<file path="src/rtl/shop_cmd_framer.sv">
// Packs LF-terminated ASCII command lines into MSB-first words and streams them to the shop core.
// Optional: define SHOP_FRAMER_CR_STRIP_EN to silently consume CR (8'h0D) bytes.
`timescale 1ns/1ps
module shop_cmd_framer #(
    parameter int          O_A_NUM_BITS = 24,
    parameter int          O_U_NUM_BITS = 4,
    parameter int          MAX_WORDS    = 4,
    parameter logic [7:0]  PAD_CHAR     = 8'h20
) (
    input  logic                    i_clk,
    input  logic                    i_reset,
    input  logic                    i_valid,
    input  logic [7:0]              i_byte,
    input  logic [O_U_NUM_BITS-1:0] i_uid,
    input  logic                    i_hold,
    output logic                    o_ready,
    output logic                    o_rdy,
    output logic [O_U_NUM_BITS-1:0] o_u,
    output logic [O_A_NUM_BITS-1:0] o_a,
    output logic                    o_last,
    output logic                    o_err
);
    localparam int CPW = O_A_NUM_BITS / 8;
    localparam int CW  = (CPW > 1) ? $clog2(CPW) : 1;
    localparam int WW  = $clog2(MAX_WORDS + 1);
    localparam int AW  = (MAX_WORDS > 1) ? $clog2(MAX_WORDS) : 1;

    typedef enum logic [1:0] {IDLE, COLLECT, DROP, EMIT} state_t;

    state_t                    state_reg;
    logic [O_A_NUM_BITS-1:0]   word_reg;
    logic [CW-1:0]             ccnt_reg;
    logic [WW-1:0]             wcnt_reg;
    logic [WW-1:0]             idx_reg;
    logic [O_U_NUM_BITS-1:0]   uid_reg;
    logic [O_A_NUM_BITS-1:0]   buffer_reg [MAX_WORDS];

    logic [O_A_NUM_BITS-1:0]   pad_word;
    logic [O_A_NUM_BITS-1:0]   word_put;
    logic [O_A_NUM_BITS-1:0]   first_word;
    logic [WW-1:0]             total_words;
    logic                      accept;
    logic                      is_lf;
    logic                      is_cr;

    // Slot 0 sits in the top byte so characters read left to right in the word.
    for (genvar gi = 0; gi < CPW; gi++) begin : g_slot
        assign pad_word[gi*8 +: 8] = PAD_CHAR;
        assign word_put[gi*8 +: 8] = (ccnt_reg == CW'(CPW-1-gi)) ? i_byte : word_reg[gi*8 +: 8];
    end

    assign accept      = i_valid && o_ready;
    assign is_lf       = (i_byte == 8'h0A);
`ifdef SHOP_FRAMER_CR_STRIP_EN
    assign is_cr       = (i_byte == 8'h0D);
`else
    assign is_cr       = 1'b0;
`endif
    assign total_words = (ccnt_reg != '0) ? wcnt_reg + WW'(1) : wcnt_reg;
    // A line shorter than one word has nothing in the buffer yet; its padded word is still in word_reg.
    assign first_word  = (wcnt_reg == '0) ? word_reg : buffer_reg[0];

    always_ff @(posedge i_clk or negedge i_reset) begin
        if (!i_reset) begin
            state_reg <= IDLE;
            word_reg  <= pad_word;
            ccnt_reg  <= '0;
            wcnt_reg  <= '0;
            idx_reg   <= '0;
            uid_reg   <= '0;
            o_ready   <= 1'b0;
            o_rdy     <= 1'b0;
            o_u       <= '0;
            o_a       <= '0;
            o_last    <= 1'b0;
            o_err     <= 1'b0;
            for (int i = 0; i < MAX_WORDS; i++) buffer_reg[i] <= '0;
        end else begin
            o_rdy  <= 1'b0;
            o_last <= 1'b0;
            o_err  <= 1'b0;
            case (state_reg)
                IDLE, COLLECT: begin
                    o_ready <= 1'b1;
                    if (accept && !is_cr) begin
                        if (is_lf) begin
                            if (state_reg == COLLECT) begin
                                if (ccnt_reg != '0) buffer_reg[wcnt_reg[AW-1:0]] <= word_reg;
                                wcnt_reg  <= total_words;
                                ccnt_reg  <= '0;
                                word_reg  <= pad_word;
                                o_ready   <= 1'b0;
                                state_reg <= EMIT;
                                idx_reg   <= '0;
                                // The first beat leaves on the same edge that takes the LF.
                                if (!i_hold) begin
                                    o_rdy  <= 1'b1;
                                    o_a    <= first_word;
                                    o_u    <= uid_reg;
                                    o_last <= (total_words == WW'(1));
                                    if (total_words == WW'(1)) begin
                                        wcnt_reg  <= '0;
                                        state_reg <= IDLE;
                                    end else begin
                                        idx_reg <= WW'(1);
                                    end
                                end
                            end
                        end else if (wcnt_reg == WW'(MAX_WORDS)) begin
                            state_reg <= DROP;
                        end else begin
                            if (state_reg == IDLE) uid_reg <= i_uid;
                            state_reg <= COLLECT;
                            if (ccnt_reg == CW'(CPW-1)) begin
                                buffer_reg[wcnt_reg[AW-1:0]] <= word_put;
                                wcnt_reg <= wcnt_reg + WW'(1);
                                ccnt_reg <= '0;
                                word_reg <= pad_word;
                            end else begin
                                word_reg <= word_put;
                                ccnt_reg <= ccnt_reg + CW'(1);
                            end
                        end
                    end
                end
                DROP: begin
                    o_ready <= 1'b1;
                    if (accept && is_lf) begin
                        o_err     <= 1'b1;
                        word_reg  <= pad_word;
                        ccnt_reg  <= '0;
                        wcnt_reg  <= '0;
                        state_reg <= IDLE;
                    end
                end
                EMIT: begin
                    o_ready <= 1'b0;
                    if (!i_hold) begin
                        o_rdy  <= 1'b1;
                        o_a    <= buffer_reg[idx_reg[AW-1:0]];
                        o_u    <= uid_reg;
                        o_last <= (idx_reg == wcnt_reg - WW'(1));
                        if (idx_reg == wcnt_reg - WW'(1)) begin
                            idx_reg   <= '0;
                            wcnt_reg  <= '0;
                            state_reg <= IDLE;
                        end else begin
                            idx_reg <= idx_reg + WW'(1);
                        end
                    end
                end
                default: state_reg <= IDLE;
            endcase
        end
    end
endmodule

</file>
<file path="config.mk">
export PLATFORM = ihp-sg13g2
export DESIGN_NAME = shop_cmd_framer
export DESIGN_NICKNAME = d
export VERILOG_FILES = /design/src/rtl/shop_cmd_framer.sv
export SDC_FILE = /design/constraint.sdc
export NUM_CORES = 1
export LEC_CHECK = 0
export BUFFER_PORTS_ARGS = -buffer_cell sg13g2_buf_2
export CAP_MARGIN = 10
export CORE_MARGIN = 24
export CORE_UTILIZATION = 60
export DETAILED_ROUTE_END_ITERATION = 10
export PLACE_DENSITY = 0.82
export SETUP_SLACK_MARGIN = 0.02
export SYNTH_ARGS = -nofsm -noshare
export SYNTH_HDL_FRONTEND = slang
export SYNTH_SLANG_ARGS = --single-unit
</file>
<file path="constraint.sdc">
create_clock -name i_clk -period 2.3 [get_ports i_clk]
set_input_delay 0.23 -clock i_clk [delete_from_list [all_inputs] [get_ports i_clk]]
set_output_delay 0.23 -clock i_clk [all_outputs]
set_load 0.03 [all_outputs]
</file>
<file path="ihp-sg13g2_excerpts/config.mk">
# From ihp-sg13g2/config.mk (excerpt)
# The design's config.mk overrides what is set with ?=.
export DONT_USE_CELLS += \
sg13g2_lgcp_1 \
sg13g2_sighold \
sg13g2_slgcp_1 \
sg13g2_dfrbp_2
export IO_PLACER_V ?= Metal2
export IO_PLACER_H ?= Metal3
export MIN_ROUTING_LAYER    ?= Metal2
export MAX_ROUTING_LAYER    ?= Metal5
</file>
<file path="ihp-sg13g2_excerpts/tech.lef">
# From ihp-sg13g2/lef/sg13g2_tech.lef (excerpt)
LAYER Metal2
  TYPE ROUTING ;
  DIRECTION VERTICAL ;
  PITCH 0.48 ;
  WIDTH 0.20 ;
END Metal2
LAYER Metal3
  TYPE ROUTING ;
  DIRECTION HORIZONTAL ;
  PITCH 0.42 ;
  WIDTH 0.20 ;
END Metal3
LAYER Metal4
  TYPE ROUTING ;
  DIRECTION VERTICAL ;
  PITCH 0.48 ;
  WIDTH 0.20 ;
END Metal4
LAYER Metal5
  TYPE ROUTING ;
  DIRECTION HORIZONTAL ;
  PITCH 0.42 ;
  WIDTH 0.20 ;
END Metal5
# From ihp-sg13g2/lef/sg13g2_stdcell.lef (excerpt)
SITE CoreSite
  CLASS CORE ;
  SIZE 0.48 BY 3.78 ;
END CoreSite
</file>
<file path="ihp-sg13g2_excerpts/setRC.tcl">
# From ihp-sg13g2/setRC.tcl (excerpt)
# kohm/um and pF/um, for estimates until the routed wires are extracted.
set_layer_rc -layer Metal2 -resistance 2.53519E-03 -capacitance 1.69121E-04
set_layer_rc -layer Metal3 -resistance 1.54329E-03 -capacitance 1.82832E-04
set_layer_rc -layer Metal4 -resistance 6.31424E-04 -capacitance 1.66454E-04
set_layer_rc -layer Metal5 -resistance 6.84051E-04 -capacitance 8.57431E-05
set_wire_rc -signal -resistance 2.07259E-03 -capacitance 1.73072E-04
set_wire_rc -clock -resistance 2.48603E-03 -capacitance 1.44812E-04
</file>
<file path="ihp-sg13g2_excerpts/cells.lib">
/* Excerpt of the cell library that the flow read, with its values unchanged. Cells: for some kinds
   of gate, the type with the most total area after synthesis (run 1). It also covers part of the
   worst setup path after layout (run 1). Delay tables are given for some arcs of that path, cut to
   the rows and columns near its slews and loads. The other tables are samples, cut to their first
   index points. Other cells, attributes and tables are omitted. */
/* ihp-sg13g2/lib/sg13g2_stdcell_typ_1p20V_25C.lib */
library (sg13g2_stdcell_typ_1p20V_25C) {
  delay_model : table_lookup;
  capacitive_load_unit (1,pf);
  leakage_power_unit : "1pW";
  time_unit : "1ns";
  voltage_unit : "1V";
  nom_temperature : 25;
  nom_voltage : 1.2;
  operating_conditions (sg13g2_stdcell_typ_1p20V_25C) {
    process : 1;
    temperature : 25;
    voltage : 1.2;
  }
  lu_table_template (TIMING_DELAY_7x7ds1) {
    variable_1 : input_net_transition;
    variable_2 : total_output_net_capacitance;
  }
  power_lut_template (passive_POWER_7x1ds1) {
    variable_1 : input_transition_time;
  }
  cell (sg13g2_buf_4) {
    area : 14.5152;
    pin (X) {
      direction : "output";
      function : "A";
      timing () {
        related_pin : "A";
        timing_sense : positive_unate;
        timing_type : combinational;
        cell_rise (TIMING_DELAY_7x7ds1) {
          index_1 ("0.6408, 1.263, 2.5074");
          index_2 ("0.001, 0.0936");
          values ( \
            "0.250398, 0.343617", \
            "0.343592, 0.452729", \
            "0.476174, 0.609273" \
          );
        }
      }
    }
    pin (A) {
      direction : "input";
      capacitance : 0.00370215;
      rise_capacitance : 0.0038592;
      fall_capacitance : 0.00354511;
    }
  }
  cell (sg13g2_dfrbpq_1) {
    area : 48.9888;
    cell_leakage_power : 510.516;
    pin (Q) {
      direction : "output";
      function : "IQ";
    }
    pin (CLK) {
      direction : "input";
      capacitance : 0.00276968;
      rise_capacitance : 0.00296935;
      fall_capacitance : 0.00253673;
      internal_power () {
        rise_power (passive_POWER_7x1ds1) {
          index_1 ("0.0186, 0.0966, 0.174");
          values ( \
            "0.0110468, 0.0106605, 0.0106869" \
          );
        }
      }
    }
    pin (D) {
      direction : "input";
      capacitance : 0.00141962;
      rise_capacitance : 0.00140953;
      fall_capacitance : 0.00142972;
    }
    pin (RESET_B) {
      direction : "input";
      capacitance : 0.00508666;
      rise_capacitance : 0.00509659;
      fall_capacitance : 0.00507838;
    }
    ff (IQ,IQN) {
      clear : "RESET_B'";
      clocked_on : "CLK";
      next_state : "D";
    }
  }
  cell (sg13g2_mux2_1) {
    area : 18.144;
    cell_leakage_power : 246.339;
    pin (X) {
      direction : "output";
      function : "(!S*A0)+(S*A1)";
    }
    pin (A0) {
      direction : "input";
      capacitance : 0.00278055;
      rise_capacitance : 0.00282301;
      fall_capacitance : 0.00273808;
    }
    pin (A1) {
      direction : "input";
      capacitance : 0.00288461;
      rise_capacitance : 0.0029269;
      fall_capacitance : 0.00284232;
    }
    pin (S) {
      direction : "input";
      capacitance : 0.00505031;
      rise_capacitance : 0.00509659;
      fall_capacitance : 0.00500403;
    }
  }
  cell (sg13g2_nand2_1) {
    area : 7.2576;
    cell_leakage_power : 81.2456;
    pin (Y) {
      direction : "output";
      function : "!(A*B)";
    }
    pin (A) {
      direction : "input";
      capacitance : 0.00288593;
      rise_capacitance : 0.00292764;
      fall_capacitance : 0.00284422;
    }
    pin (B) {
      direction : "input";
      capacitance : 0.00297812;
      rise_capacitance : 0.00309603;
      fall_capacitance : 0.0028602;
    }
  }
  cell (sg13g2_nand4_1) {
    area : 10.8864;
    pin (Y) {
      direction : "output";
      function : "!(A*B*C*D)";
      timing () {
        related_pin : "C";
        timing_sense : negative_unate;
        timing_type : combinational;
        cell_rise (TIMING_DELAY_7x7ds1) {
          index_1 ("0.0186, 0.0966");
          index_2 ("0.001, 0.0234, 0.039");
          values ( \
            "0.0334166, 0.0978735, 0.141451", \
            "0.06469, 0.141592, 0.186053" \
          );
        }
      }
    }
    pin (A) {
      direction : "input";
      capacitance : 0.00287103;
      rise_capacitance : 0.00290247;
      fall_capacitance : 0.00283958;
    }
    pin (B) {
      direction : "input";
      capacitance : 0.00301034;
      rise_capacitance : 0.00310698;
      fall_capacitance : 0.00291369;
    }
    pin (C) {
      direction : "input";
      capacitance : 0.00302907;
      rise_capacitance : 0.00313842;
      fall_capacitance : 0.00291972;
    }
    pin (D) {
      direction : "input";
      capacitance : 0.00299934;
      rise_capacitance : 0.00312127;
      fall_capacitance : 0.00287742;
    }
  }
  cell (sg13g2_nor2_2) {
    area : 10.8864;
    pin (Y) {
      direction : "output";
      function : "!(A+B)";
      timing () {
        related_pin : "B";
        timing_sense : negative_unate;
        timing_type : combinational;
        cell_fall (TIMING_DELAY_7x7ds1) {
          index_1 ("0.0186, 0.0966, 0.174");
          index_2 ("0.0234, 0.039, 0.0648");
          values ( \
            "0.0476104, 0.0650549, 0.0937577", \
            "0.0870498, 0.10944, 0.141944", \
            "0.112864, 0.141504, 0.180362" \
          );
        }
      }
    }
    pin (A) {
      direction : "input";
      capacitance : 0.00580332;
      rise_capacitance : 0.0057576;
      fall_capacitance : 0.00584904;
    }
    pin (B) {
      direction : "input";
      capacitance : 0.00560432;
      rise_capacitance : 0.00575112;
      fall_capacitance : 0.00545751;
    }
  }
  cell (sg13g2_o21ai_1) {
    area : 9.072;
    pin (Y) {
      direction : "output";
      function : "!((A1+A2)*B1)";
      timing () {
        related_pin : "A2";
        timing_sense : negative_unate;
        timing_type : combinational;
        cell_rise (TIMING_DELAY_7x7ds1) {
          index_1 ("0.0186, 0.0966, 0.174");
          index_2 ("0.0648, 0.108, 0.18");
          values ( \
            "0.501108, 0.797254, 1.29094", \
            "0.537206, 0.834034, 1.32767", \
            "0.572486, 0.869307, 1.3633" \
          );
        }
      }
    }
    pin (A1) {
      direction : "input";
      capacitance : 0.00337155;
      rise_capacitance : 0.00346418;
      fall_capacitance : 0.00327892;
    }
    pin (A2) {
      direction : "input";
      capacitance : 0.0033406;
      rise_capacitance : 0.00352754;
      fall_capacitance : 0.00315366;
    }
    pin (B1) {
      direction : "input";
      capacitance : 0.00320963;
      rise_capacitance : 0.00329962;
      fall_capacitance : 0.00311964;
    }
  }
}
</file>
# == Word-level counts from Yosys, hierarchy flattened ==
# Index checks and enable logic that the tools add are counted.
# word_totals
reg_bits,166
in_bits,16
out_inout_bits,32
wordCells,155
# classes
addsub,4
n_lt_le_gt_ge,3
eq_ne,22
muxes,87
n_bitwise,4
reduce_logical,19
# op_table
cell,n
$mux 96,5
$mux 24,15
$bwmux 96,2
$pmux 24 s2,2
$bmux 24 s2,1
$demux 24 s2,1
$mux 3,16
$mux 2,14
$mux 8,3
$reduce_and 5->1,4
$mux 1,16
$mux 4,4
$ne 2x2->1 const B,8
$reduce_and 6->1,2
$ne 3x3->1 const B,3
$pmux 3 s3,1
$eq 8x4->1 const B,1
$pmux 4 s2,1
$reduce_bool 2->1,4
$reduce_and 7->1,1
$add 3x1->3 const B,2
$eq 2x2->1 const B,3
$ge 3x3->1 const B,2
$not 2->3,2
other kinds (19),26

# == Logic depth before layout (Yosys ltp) ==
# Gate-level depths: netlist (run 1).
# depth
depth_word,9
ltp_mapped,11
ltp_nobuf,7

# == Worst setup path after synthesis (run 1) ==
# Ideal clock, no wire load.
# synth_path
kind,input-to-reg
startpoint,input port i_byte[6]
endpoint,register buffer_reg[56] (netlist name)
setup_ns,0.122
arrival_ns,1.443
t_required_ns,2.178
path_slack_ns,0.735
stages,9
path_buffers,4
cell_sequence,buf_2 -> nor4_2 -> and4_1 -> buf_1 -> a22oi_1 -> nor4_1 -> buf_2 -> buf_2 -> mux2_1
# synth_via
elab_chain_len,3
elab_cells_between_ends,7
classes_between,4 x eq/ne; 1 x mux; 2 x reduce/logical
# synth_rtl
item,line_no,source
start: declaration,13,"input logic [7:0] i_byte,"
$eq 8x4->1 *,53,assign is_lf = (i_byte == 8'h0A);
$ne 2x1->1 (no line) (tied with other cells),--,
$reduce_and 6->1 (no line),--,
end signal: indexed assignment,88,if (ccnt_reg != '0) buffer_reg[wcnt_reg[AW-1:0]] <= word_reg;
end signal: indexed assignment,115,buffer_reg[wcnt_reg[AW-1:0]] <= word_put;
end: declaration,36,logic [O_A_NUM_BITS-1:0] buffer_reg [MAX_WORDS];
# Every way passes the cells marked *; elsewhere a longest branch is shown, timed or not.
# A chain may end at the register's enable or synchronous reset.

# == Worst setup path in the final report (run 1) ==
# layout_path
startpoint,input port i_byte[1]
endpoint,register o_a[9]
# layout_via
elab_chain_len,3
# layout_rtl
item,line_no,source
$eq 8x4->1,53,
$ne 2x2->1 (no line),--,
$reduce_and 6->1 (no line),--,
end signal: assignment,98,o_a <= first_word;
end signal: assignment,140,o_a <= buffer_reg[idx_reg[AW-1:0]];
end: declaration,19,"output logic [O_A_NUM_BITS-1:0] o_a,"
# No other way between the ends.

# == Use of the excerpt's cells after synthesis (run 1) ==
# synth_cell_usage
cell,n,total_area_um2
dfrbpq_1,166,8132.1
mux2_1,126,2286.1
nand2_1,96,696.7
o21ai_1,74,671.3
buf_4,8,116.1
nand4_1,3,32.7
nor2_2,3,32.7
other types (22),221,2625.0
all cells,697,14592.8

# == Cell delays on the worst setup path of the routed design (run 1) ==
# With extracted wires. A load is pins plus wire; the timer also models wire resistance, so a delay can differ from the table's value at that load.
# layout_launch
kind,input-to-reg
input_arrival_ns,0.2300
# layout_path_arcs
cell,arc,edges,input_wire_delay_ns,input_slew_ns,load_pF,cell_delay_ns,t_out_ns
buf_2,A -> X,fall -> fall,0.0000,0.0001,0.0449,0.1100,0.3401
nor2b_1,B_N -> Y,fall -> fall,0.0016,0.0810,0.0149,0.1196,0.4613
nand4_1,C -> Y,fall -> rise,0.0002,0.0669,0.0273,0.1358,0.5973
buf_1,A -> X,rise -> rise,0.0006,0.1331,0.0255,0.1650,0.7629
nor2_2,B -> Y,rise -> fall,0.0004,0.1104,0.0245,0.0932,0.8565
o21ai_1,A2 -> Y,fall -> rise,0.0003,0.0741,0.0807,0.6346,1.4914
buf_4,A -> X,rise -> rise,0.0029,0.8022,0.0322,0.3072,1.8014
buf_1,A -> X,rise -> rise,0.0004,0.0758,0.0334,0.1680,1.9698
nand2_1,B -> Y,rise -> fall,0.0002,0.1420,0.0052,0.0898,2.0598
o21ai_1,B1 -> Y,fall -> rise,0.0000,0.0538,0.0031,0.0449,2.1048
# layout_path_end
arrival_ns,2.1048
t_required_ns,2.5408
path_slack_ns,0.4360

==> results of run 1 <==
-- critical path, cell delays in order --
cell     delay (ns)
buf_2          0.11
nor2b_1        0.12
nand4_1        0.14
buf_1          0.16
nor2_2         0.09
o21ai_1        0.63
buf_4          0.31
buf_1          0.17
nand2_1        0.09
o21ai_1        0.04
-- worst paths after layout --
path	endpoint	cells past startpoint
worst max register to register	o_a[8]	7
min in group asynchronous	buffer_reg[87]	3
worst max-delay path	o_a[9]	10
worst min-delay path	uid_reg[3]	2
worst min register to register	o_a[17]	2
max in group asynchronous	buffer_reg[6]	4
-- kinds of logic after synthesis --
family,Yosys count
flops,166
xor+xnor,3
buf+inv,80
simple gates,187
compound gates,111
mux,150
-- per-stage QoR --
step / hold slack, ns / worst slack, ns / instances / total power, W
after global routing: 0.04054 / 0.3227 / 826 / 0.01166
after detailed placement: 0.2752 / 0.06770 / 771 / 0.008190
after floorplan: 0.2651 / 0.7350 / 697 / 0.007423
after CTS: 0.03734 / 0.4597 / 826 / 0.01124
final: 0.05274 / 0.4360 / 826 / 0.01123
after global placement: 0.2724 / 0.1218 / 771 / 0.008081
-- power by group through the flow --
stage / combinational (W) / sequential (W) / clock [W]
3_5_place_dp: 0.00270 / 0.00549 / 0
4_1_cts: 0.00276 / 0.00547 / 0.00301
5_1_grt: 0.00299 / 0.00553 / 0.00314
2_1_floorplan: 0.00190 / 0.00552 / 0
3_3_place_gp: 0.00264 / 0.00545 / 0
6_report: 0.00277 / 0.00547 / 0.00300
-- layout make-up --
type / count / area, µm²
multi-input cells: 451 / 5837
clock inverters: 6 / 32.66
flip-flops and latches: 166 / 8132
inverters: 24 / 130.6
repair buffers: 130 / 1100
clock buffers: 49 / 1504
fillers: 941 / 6779
-- Yosys cell counts (3+ instances only) --
cell type,count
mux2_1,126
buf_2,16
nor2b_1,9
a21o_1,8
nand2b_1,5
inv_1,24
buf_1,32
o21ai_1,74
a22oi_1,12
nand4_1,3
nand3_1,25
nor2_2,3
a21oi_1,16
dfrbpq_1,166
and2_1,14
nor3_1,7
mux4_1,24
buf_4,8
nor2_1,19
nand2_1,96
-- metal layers --
| layer | wire (µm) | global-route usage, % |
|---|---|---|
| Metal2 | 14750 | 22.80 |
| Metal3 | 11990 | 13.83 |
| Metal4 | 1132 | 0.1582 |
| Metal5 | 50 | 0 |
==> results.md, run 1 <==
* Status: complete, but fails checks
* Failing checks: max-fanout violations
* Final Hold Violating Endpoints at 0
* Post-detail-place hpwl at 19530 µm
* Final GP Congestion at 0.5062
* Num CTS Buffers at 49
* Vias in the first global route at 6064
* Wire per inst at 33.80 µm
* Post-layout util at 71.17%
* CTS tree: built
* Logic gate share of total power at 24.6%
* Arr. time, crit path at 2.10 ns
* Syn_nets at between 700 and 800
* Synthesized area at 0.01459 mm²
* DRT Wirelength at about 28000 µm
* Top-area cell type share of the netlist area at 55.73%
* Max FFs per register at 96
* Post-synthesis compound-gate area fraction at 7.283%
* Post-DP Area at 0.01520 mm²
* Final net count at between 800 and 900
* F_max at 536.5 MHz
* Skew final at 0.01393 ns
* Syn avg cell area at 20.94 µm²
* Worst vdd ir at 5077 µV
* Core area at between 0.02 and 0.025 mm²
* H-tree levels at 5
* Row count at 40
* Main synth FF type: dfrbpq_1
* Syn. warnings at 1
* DRC violations left at 0
* Crit Path Max Fanout at 8
* CTS max path bufs at 3
* Critical Path RT at 2.54 ns
* Total vias in the final route at around 6000
* Slack of the worst reg-to-reg path at 0.48 ns
* Switch share at about a quarter
* RSZ-0062 raised after global routing: false
* I/O Pins at 48
* Final setup viols at 0
* All-Layer GR Usage at under 10%
* Pins over their fanout limit at 1
* Xor and xnor area share after synthesis at 0.2984%
* Most frequent cells in the layout: 166 x dfrbpq_1, 126 x mux2_1, 96 x nand2_1
* Least-Margin Pin Slew at 0.8022 ns
* Largest net degree at the start of global routing at 17
* CTS Sinks at 166
* Maxcap violations at 0
* Leakage Power at 559.6 nW
* Gates resized, CTS repair at 0
* First-pass iteration count of the detailed router at 5
* Internal Power at 0.008462 W
* Drt first-iter violations at 316
* Die width at 204.0 µm
* Layout cell share with drive strength beyond 1 at 14.29%
* Clk root buf: buf_8
* Cell area after layout at roughly 0.017 mm²
* Largest family of logic cells by synthesized area: multiplexers
* Synth area leader: dfrbpq_1
* Worst-Skew Late Latency at 0.37 ns
* Starting Density at 62.06%
* Initial antenna violation count at 0
* Crit Path Class: in2reg
* Critical path origin: i_byte[1]
* Pwr dens at 671.3 mW/mm²
* Layout area overhead at 14.68%
* Commonest non-fill, non-tap cell in the layout: dfrbpq_1
* Die H at 204.0 µm
* Final min period at around 1.9 ns
* Num tapcells at 0
* Cts hold-fix bufs at 0
* Normalized max-slew margin at 68.01%
* Period utilisation layout at approximately four fifths
* Worst min path class: in2reg
* Grt ovf at 0
* CP Capture Type: flip-flop
* Worst setup SP type: input port
* Pins Over Slew Limit at 0
* RR Startpoint: wcnt_reg[1]
* Sequential element share of the synthesized area at between 50% and 60%
* # port buffers at 47
* Mux cell area share after synthesis at 21.93%
* Global-route wire length before repair at 43390 µm
* Clock power frac at a little over a quarter
* Postcts setup bufs at 0
* Detail Route Antenna Nets at 0
* Total negative slack at 0 ns
* CTS clock-pin slew for the worst setup and hold paths at 0.03 ns
* NetSw at 0.002772 W
* Netlist cell types at 29
* Hold_sp: i_uid[3]
* Via/cell ratio at 7.111
* Ant. Diodes at 0
* Gate Count Post-Synth at 697
* Sequential share of power at 48.7%
* Simple-gate area share of the yosys netlist at 10.48%
* #FFs+latches synth at 166
* Synth top area cells: dfrbpq_1 56%, mux2_1 16%, mux4_1 6.3%, nand2_1 4.8%, o21ai_1 4.6%
* Die area at 0.04160 mm²
No activity file was read; power rests on OpenSTA's default activity.
==> inputs of run 2 (changes only) <==
==> constraint.sdc (replaced) <==
create_clock -name i_clk -period 1.8 [get_ports i_clk]
set_input_delay 0.18 -clock i_clk [delete_from_list [all_inputs] [get_ports i_clk]]
set_output_delay 0.18 -clock i_clk [all_outputs]
set_load 0.03 [all_outputs]
==> run 2 against run 1 <==
Net effect:
- the flow still finishes with violations (max-fanout violations)
- register-to-register slack worse by 0.23 ns
- cell count is 3.5% higher
- clock skew is 0.0038 ns lower
- setup slack worse by 0.18 ns
- cell area is 2.8% higher
- non-clock buffer count is 29 higher
- hold slack better by 0.016 ns
- die area stayed put
- clock power is 29% higher
- sequential cell count stayed put
- largest power group unchanged
==> results.md, run 2 (synthesis gave the netlist of run 1 again) <==
* CP peak stage delay at 0.29 ns (was 0.63 ns)
* Detail Route Antenna Nets at 0 (unchanged)
* DRT Wirelength at 28830 µm (was 27920 µm)
* Layout cell share with drive strength beyond 1 at 15.79% (was 14.29%)
* CTS clock-pin slew for the worst setup and hold paths at 0.03 ns (about the same)
* Final GP Congestion at 0.4907 (was 0.5062)
* Most frequent cells in the layout: 166 x dfrbpq_1, 126 x mux2_1, 96 x nand2_1 (unchanged)
* Failing checks: max-fanout violations (unchanged)
* Commonest non-fill, non-tap cell in the layout: dfrbpq_1 (unchanged)
* CTS max path bufs at 3 (unchanged)
* Wl on Metal2 at 15250 µm (was 14750 µm)
* Initial antenna violation count at 0 (unchanged)
* Ant. Diodes at 0 (unchanged)
* Global-route wire length before repair at 44770 µm (was 43390 µm)
* Worst setup SP type: flip-flop (was input port)
* Final setup viols at 0 (unchanged)
* Crit Path Class: reg2reg (was in2reg)
* Worst r2r path cells at 8 (was 7)
* Wire per inst at 33.72 µm (was 33.80 µm)
* Row count at 40 (unchanged)
* Pins Over Slew Limit at 0 (unchanged)
* First-pass iteration count of the detailed router at 4 (was 5)
* RSZ-0062 raised after global routing: false (unchanged)
* Post-layout util at 73.13% (was 71.17%)
* RR Startpoint: wcnt_reg[0] (was wcnt_reg[1])
* Largest net degree at the start of global routing at 17 (unchanged)
* Pwr dens at 841.6 mW/mm² (was 671.3 mW/mm²)
* Critical path origin: wcnt_reg[0] (was i_byte[1])
* Fin Hold WS at 0.06838 ns (was 0.05274 ns)
* Via/cell ratio at 6.966 (was 7.111)
* I/O Pins at 48 (unchanged)
* Critical-path top delay cell: nor4_1 (was o21ai_1)
* Least-Margin Pin Slew at 0.4294 ns (was 0.8022 ns)
* CTS Sinks at 166 (unchanged)
* Core area at 0.02351 mm² (unchanged)
* Crit Path Max Fanout at 8 (unchanged)
* Slack of the worst reg-to-reg path at 0.25 ns (was 0.48 ns)
* Total negative slack at 0 ns (unchanged)
* Drt first-iter violations at 312 (was 316)
* Arr. time, crit path at 1.79 ns (was 2.10 ns)
* Setup crit end: buffer_reg[60] (was o_a[9])
* Die width at 204.0 µm (unchanged)
* Maxcap violations at 0 (unchanged)
* Final net count at 867 (was 838)
* Layout area overhead at 17.84% (was 14.68%)
* Period utilisation layout at a little under nine tenths
* Total vias in the final route at 5956 (was 5874)
* Max FFs per register at 96 (unchanged)
* Grt ovf at 0 (unchanged)
* # port buffers at 47 (unchanged)
* Worst min path class: in2async (was in2reg)
* Skew final at 0.01013 ns (was 0.01393 ns)
* Final Hold Violating Endpoints at 0 (unchanged)
* Gates resized, CTS repair at 0 (unchanged)
* H-tree levels at 5 (unchanged)
* Num CTS Buffers at 49 (unchanged)
* Num tapcells at 0 (unchanged)
* CTS tree: built (unchanged)
* DRC violations left at 0 (unchanged)
* Critical Path RT at 2.05 ns (was 2.54 ns)
* Leakage Power at 543.4 nW (was 559.6 nW)
* Pins over their fanout limit at 1 (unchanged)
* Clk root buf: buf_8 (unchanged)
* Starting Density at 62.06% (unchanged)
* Vias in the first global route at 6228 (was 6064)
* Worst vdd ir at 11650 µV (was 5077 µV)
* Total length of routed Metal4 wires at 1332 µm (was 1132 µm)
* Post-detail-place hpwl at 20950 µm (was 19530 µm)
* Post-DP Area at 0.01559 mm² (was 0.01520 mm²)
* Die H at 204.0 µm (unchanged)
* Crit Reg-Reg Endpoint: buffer_reg[60] (was o_a[8])
* Worst-Skew Late Latency at 0.37 ns (about the same)
* Routed wl Metal3 at 12260 µm (was 11990 µm)
* Cell area after layout at 0.01720 mm² (was 0.01674 mm²)
* All-Layer GR Usage at 9.332% (was 8.949%)
* Status: complete, but fails checks (unchanged)
* Filler cell count at 902 (was 941)
* Normalized max-slew margin at 82.87% (was 68.01%)
* Die area at 0.04160 mm² (unchanged)
* F_max at around 650 MHz
* Final min period at 1.545 ns
* Worst-path cell chain: nor2_1, nand2_1, and2_1, a22oi_1, nor4_1, buf_4, buf_8, mux2_1 (was buf_2, nor2b_1, nand4_1, buf_1, nor2_2, o21ai_1, buf_4, buf_1, nand2_1, o21ai_1)
* CP Capture Type: flip-flop (unchanged)
==> run 2: through the flow <==
step / std cells / total power (W) / worst slack, ns
floorplan: 697 / 0.009485 / 0.2850
global route: 855 / 0.01503 / 0.1372
finish: 855 / 0.01447 / 0.2546
global placement: 796 / 0.01041 / 0.09922
CTS: 855 / 0.01446 / 0.2714
detailed placement: 796 / 0.01056 / 0.06519
==> run 2: power breakdown <==
part	switching (W)	internal [W]
Combinational	0.00188	0.00172
Sequential	0.000489	0.00651
Clock	0.00123	0.00264
==> run 2: worst min-delay path by stage <==
stage               slack, ns   startpoint       endpoint  cells past startpoint
CTS                      0.06      i_reset  buffer_reg[9]                      1
finish                   0.07      i_reset  buffer_reg[9]                      1
global placement         0.27      o_a[20]        o_a[20]                      2
global route             0.05      i_reset  buffer_reg[9]                      1
detailed placement       0.28      o_a[18]        o_a[18]                      2
floorplan                0.27  word_reg[0]    word_reg[0]                      1
==> run 2: routing by layer <==
layer	GRT usage [%]	up-vias	share of wire, %
Metal5	0	-	0
Metal4	0.1687	0	4.6
Metal3	14.23	201	43
Metal2	24.01	2844	53
Metal1	-	2911	-
==> run 2: what timing repair did <==
action                                  in CTS  in global routing
setup buffers                                0                  0
endpoints found under the setup margin       0                  0
endpoints found under the hold margin        4                  0
hold buffers                                 4                  0
==> run 2: final cells by class <==
class	instances	area, µm²	area share (%)
sequential	166	8132	47.29
timing repair buffer	159	1560	9.074
clock buffer	49	1504	8.747
inverter	24	130.6	0.7597
multi-input combinational	451	5837	33.94
clock inverter	6	32.66	0.1899
==> run 2: critical path: cells and delay by family, from the launching register on <==
kind	cells	cell delay [ns]
flip-flops	1	0.24
buffers and inverters	2	0.30
AO/OA/AOI/OAI	1	0.09
AND/OR/NAND/NOR	4	0.64
multiplexers	1	0.16
==> inputs of run 3 (changes only) <==
--- a/config.mk
+++ b/config.mk
@@ -8,9 +8,9 @@
 export BUFFER_PORTS_ARGS = -buffer_cell sg13g2_buf_2
 export CAP_MARGIN = 10
 export CORE_MARGIN = 24
-export CORE_UTILIZATION = 60
+export CORE_UTILIZATION = 54
 export DETAILED_ROUTE_END_ITERATION = 10
-export PLACE_DENSITY = 0.82
+export PLACE_DENSITY = 0.78
 export SETUP_SLACK_MARGIN = 0.02
 export SYNTH_ARGS = -nofsm -noshare
 export SYNTH_HDL_FRONTEND = slang
==> constraint.sdc (replaced) <==
create_clock -name i_clk -period 1.4 [get_ports i_clk]
set_input_delay 0.14 -clock i_clk [delete_from_list [all_inputs] [get_ports i_clk]]
set_output_delay 0.14 -clock i_clk [all_outputs]
set_load 0.03 [all_outputs]
==> run 3 against run 2 <==
Net effect:
- the flow still finishes with violations (max-fanout violations)
- non-clock buffer count increased by 49
- combinational power rose by 38%
- critical endpoint is now buffer_reg[44]
- via count rose by 1.5%
- sequential share of layout area decreased by 1.6 points
- die area is 8.4% higher
- critical path depth is 2 higher
- maximum frequency grew 15%
==> results.md, run 3 (synthesis gave the netlist of run 1 again) <==
* Detail Route Antenna Nets at 0 (unchanged)
* Max FFs per register at 96 (unchanged)
* Row count at 42 (was 40)
* Total length of routed Metal4 wires at 1015 µm (was 1332 µm)
* Layout area overhead at 22.12% (was 17.84%)
* # port buffers at 47 (unchanged)
* RSZ-0062 raised after global routing: true (was false)
* Pins Over Slew Limit at 0 (unchanged)
* Worst min path class: in2reg (was in2async)
* Final min period at 1.345 ns (was 1.545 ns)
* CTS max path bufs at 3 (unchanged)
* Via/cell ratio at 6.690 (was 6.966)
* Die width at 212.4 µm (was 204.0 µm)
* All-Layer GR Usage at 8.589% (was 9.332%)
* Worst r2r path cells at 10 (was 8)
* Initial antenna violation count at 0 (unchanged)
* Largest net degree at the start of global routing at 17 (unchanged)
* Wire per inst at 31.64 µm (was 33.72 µm)
* Die H at 212.4 µm (was 204.0 µm)
* CTS tree: built (unchanged)
* Most frequent cells in the layout: 164 x dfrbpq_1, 126 x mux2_1, 96 x nand2_1 (was 166 x dfrbpq_1, 126 x mux2_1, 96 x nand2_1)
* Crit Path Class: reg2reg (unchanged)
* Setup Slack @ Placement at -0.3116 ns (was 0.06519 ns)
* Final setup viols at 0 (unchanged)
* Critical Path RT at 1.65 ns (was 2.05 ns)
* Vias in the first global route at 6351 (was 6228)
* Normalized max-slew margin at 84.41% (was 82.87%)
* Pwr dens at 1062 mW/mm² (was 841.6 mW/mm²)
* Grt ovf at 0 (unchanged)
* I/O Pins at 48 (unchanged)
* Global-route wire length before repair at 45050 µm (was 44770 µm)
* Worst-path cell chain: nor2_1, nand2_1, and2_1, and2_1, o21ai_1, buf_2, nor3_2, buf_4, buf_8, mux2_1 (was nor2_1, nand2_1, and2_1, a22oi_1, nor4_1, buf_4, buf_8, mux2_1)
* CTS Sinks at 166 (unchanged)
* Routed wl Metal3 at 11930 µm (was 12260 µm)
* Arr. time, crit path at 1.59 ns (was 1.79 ns)
* CTS clock-pin slew for the worst setup and hold paths at 0.03 ns (about the same)
* Clk root buf: buf_8 (unchanged)
* F_max at 743.5 MHz (was 647.1 MHz)
* Num CTS Buffers at 49 (unchanged)
* Final GP Congestion at 0.4872 (was 0.4907)
* Die area at 0.04511 mm² (was 0.04160 mm²)
* Status: complete, but fails checks (unchanged)
* Num tapcells at 0 (unchanged)
* Worst-Skew Late Latency at 0.38 ns (was 0.37 ns)
* Final net count at 916 (was 867)
* Final Worst Setup Slack at 0.05498 ns (was 0.2546 ns)
* Ant. Diodes at 0 (unchanged)
* First-pass iteration count of the detailed router at 4 (unchanged)
* Leakage Power at 669.1 nW (was 543.4 nW)
* Skew final at 0.007861 ns (was 0.01013 ns)
* Worst vdd ir at 14020 µV (was 11650 µV)
* Total vias in the final route at 6048 (was 5956)
* CP peak stage delay at 0.19 ns (was 0.29 ns)
* DRT Wirelength at 28600 µm (was 28830 µm)
* Min-Delay Path Depth at 3
* Layout cell share with drive strength beyond 1 at 19.25% (was 15.79%)
* Critical-path top delay cell: dfrbpq_1 (was nor4_1)
* Final Hold Violating Endpoints at 0 (unchanged)
* Wl on Metal2 at 15650 µm (was 15250 µm)
* CP Capture Type: flip-flop (unchanged)
* Core area at 0.02606 mm² (was 0.02351 mm²)
* Failing checks: max-fanout violations (unchanged)
* DRC violations left at 0 (unchanged)
* Maxcap violations at 0 (unchanged)
* H-tree levels at 5 (unchanged)
* Total negative slack at 0 ns (unchanged)
* Period utilisation layout at 96.07% (was 85.86%)
* Worst setup SP type: flip-flop (unchanged)
* Pins over their fanout limit at 1 (unchanged)
* Starting Density at 55.99% (was 62.06%)
* Crit Path Max Fanout at 8 (unchanged)
* Least-Margin Pin Slew at 0.3909 ns (was 0.4294 ns)
* Drt first-iter violations at 347 (was 312)
* Commonest non-fill, non-tap cell in the layout: dfrbpq_1 (unchanged)
* Post-detail-place hpwl at 21030 µm (was 20950 µm)
* Most used cell, CP: and2_1
* Filler cell count at 1106 (was 902)
[run 3: path summary, 6_finish.rpt]
kind	start	to	slack (ns)
worst max-delay path	wcnt_reg[1]	buffer_reg[44]	0.05
worst min-delay path	i_hold	o_last	0.02
worst max register to register	wcnt_reg[1]	buffer_reg[44]	0.05
worst min register to register	o_a[12]	o_a[12]	0.28
max in group asynchronous	i_reset	o_a[4]	0.84
min in group asynchronous	i_reset	o_ready	0.04
[run 3: cell type report]
class	instances	area, µm²	area share, %
timing repair buffer	208	2132	11.96
multi-input combinational	451	5886	33.03
inverter	24	130.6	0.7331
sequential	166	8136	45.65
clock buffer	49	1504	8.440
clock inverter	6	32.66	0.1833
[run 3: metrics by stage]
| step | std cells | total power [W] | utilization (%) | hold slack, ns | cell area, µm² |
|---|---|---|---|---|---|
| finish | 904 | 0.01893 | 68.38 | 0.01869 | 17820 |
| global route | 904 | 0.01969 | 68.38 | 0.007677 | 17820 |
| CTS | 895 | 0.01885 | 67.65 | 0.01245 | 17630 |
| detailed placement | 836 | 0.01382 | 61.46 | 0.2762 | 16020 |
| global placement | 836 | 0.01362 | 61.46 | 0.2702 | 16020 |
| floorplan | 697 | 0.01221 | - | 0.2356 | 14770 |
[run 3: critical path: cells and delay by family, from the launching register on]
family | cells | cell delay, ns
AOI/OAI and AO/OA | 1 | 0.07
muxes | 1 | 0.17
buffers and inverters | 3 | 0.34
and+or+nand+nor | 5 | 0.46
DFF | 1 | 0.19
[run 3: layer usage]
layer	vias up	track usage, %	part of all wire [%]
Metal2	2861	22.07	55
Metal1	3010	-	-
Metal4	0	0.06803	3.5
Metal3	177	13.17	42
Metal5	-	0	0
[run 3: report_power, final]
| group | total [W] | switching (W) | internal (W) |
|---|---|---|---|
| Combinational | 0.00498 | 0.00251 | 0.00246 |
| Clock | 0.00499 | 0.00159 | 0.00340 |
| Sequential | 0.00896 | 0.000591 | 0.00837 |
| Total | 0.0189 | 0.00469 | 0.0142 |
[run 3: what timing repair did]
item,in CTS,in global routing
pin swaps,0,4
resized for setup,1,26
setup buffers,0,9
hold endpoints to repair,4,0
endpoints found under the setup margin,5,126
hold buffers,4,0
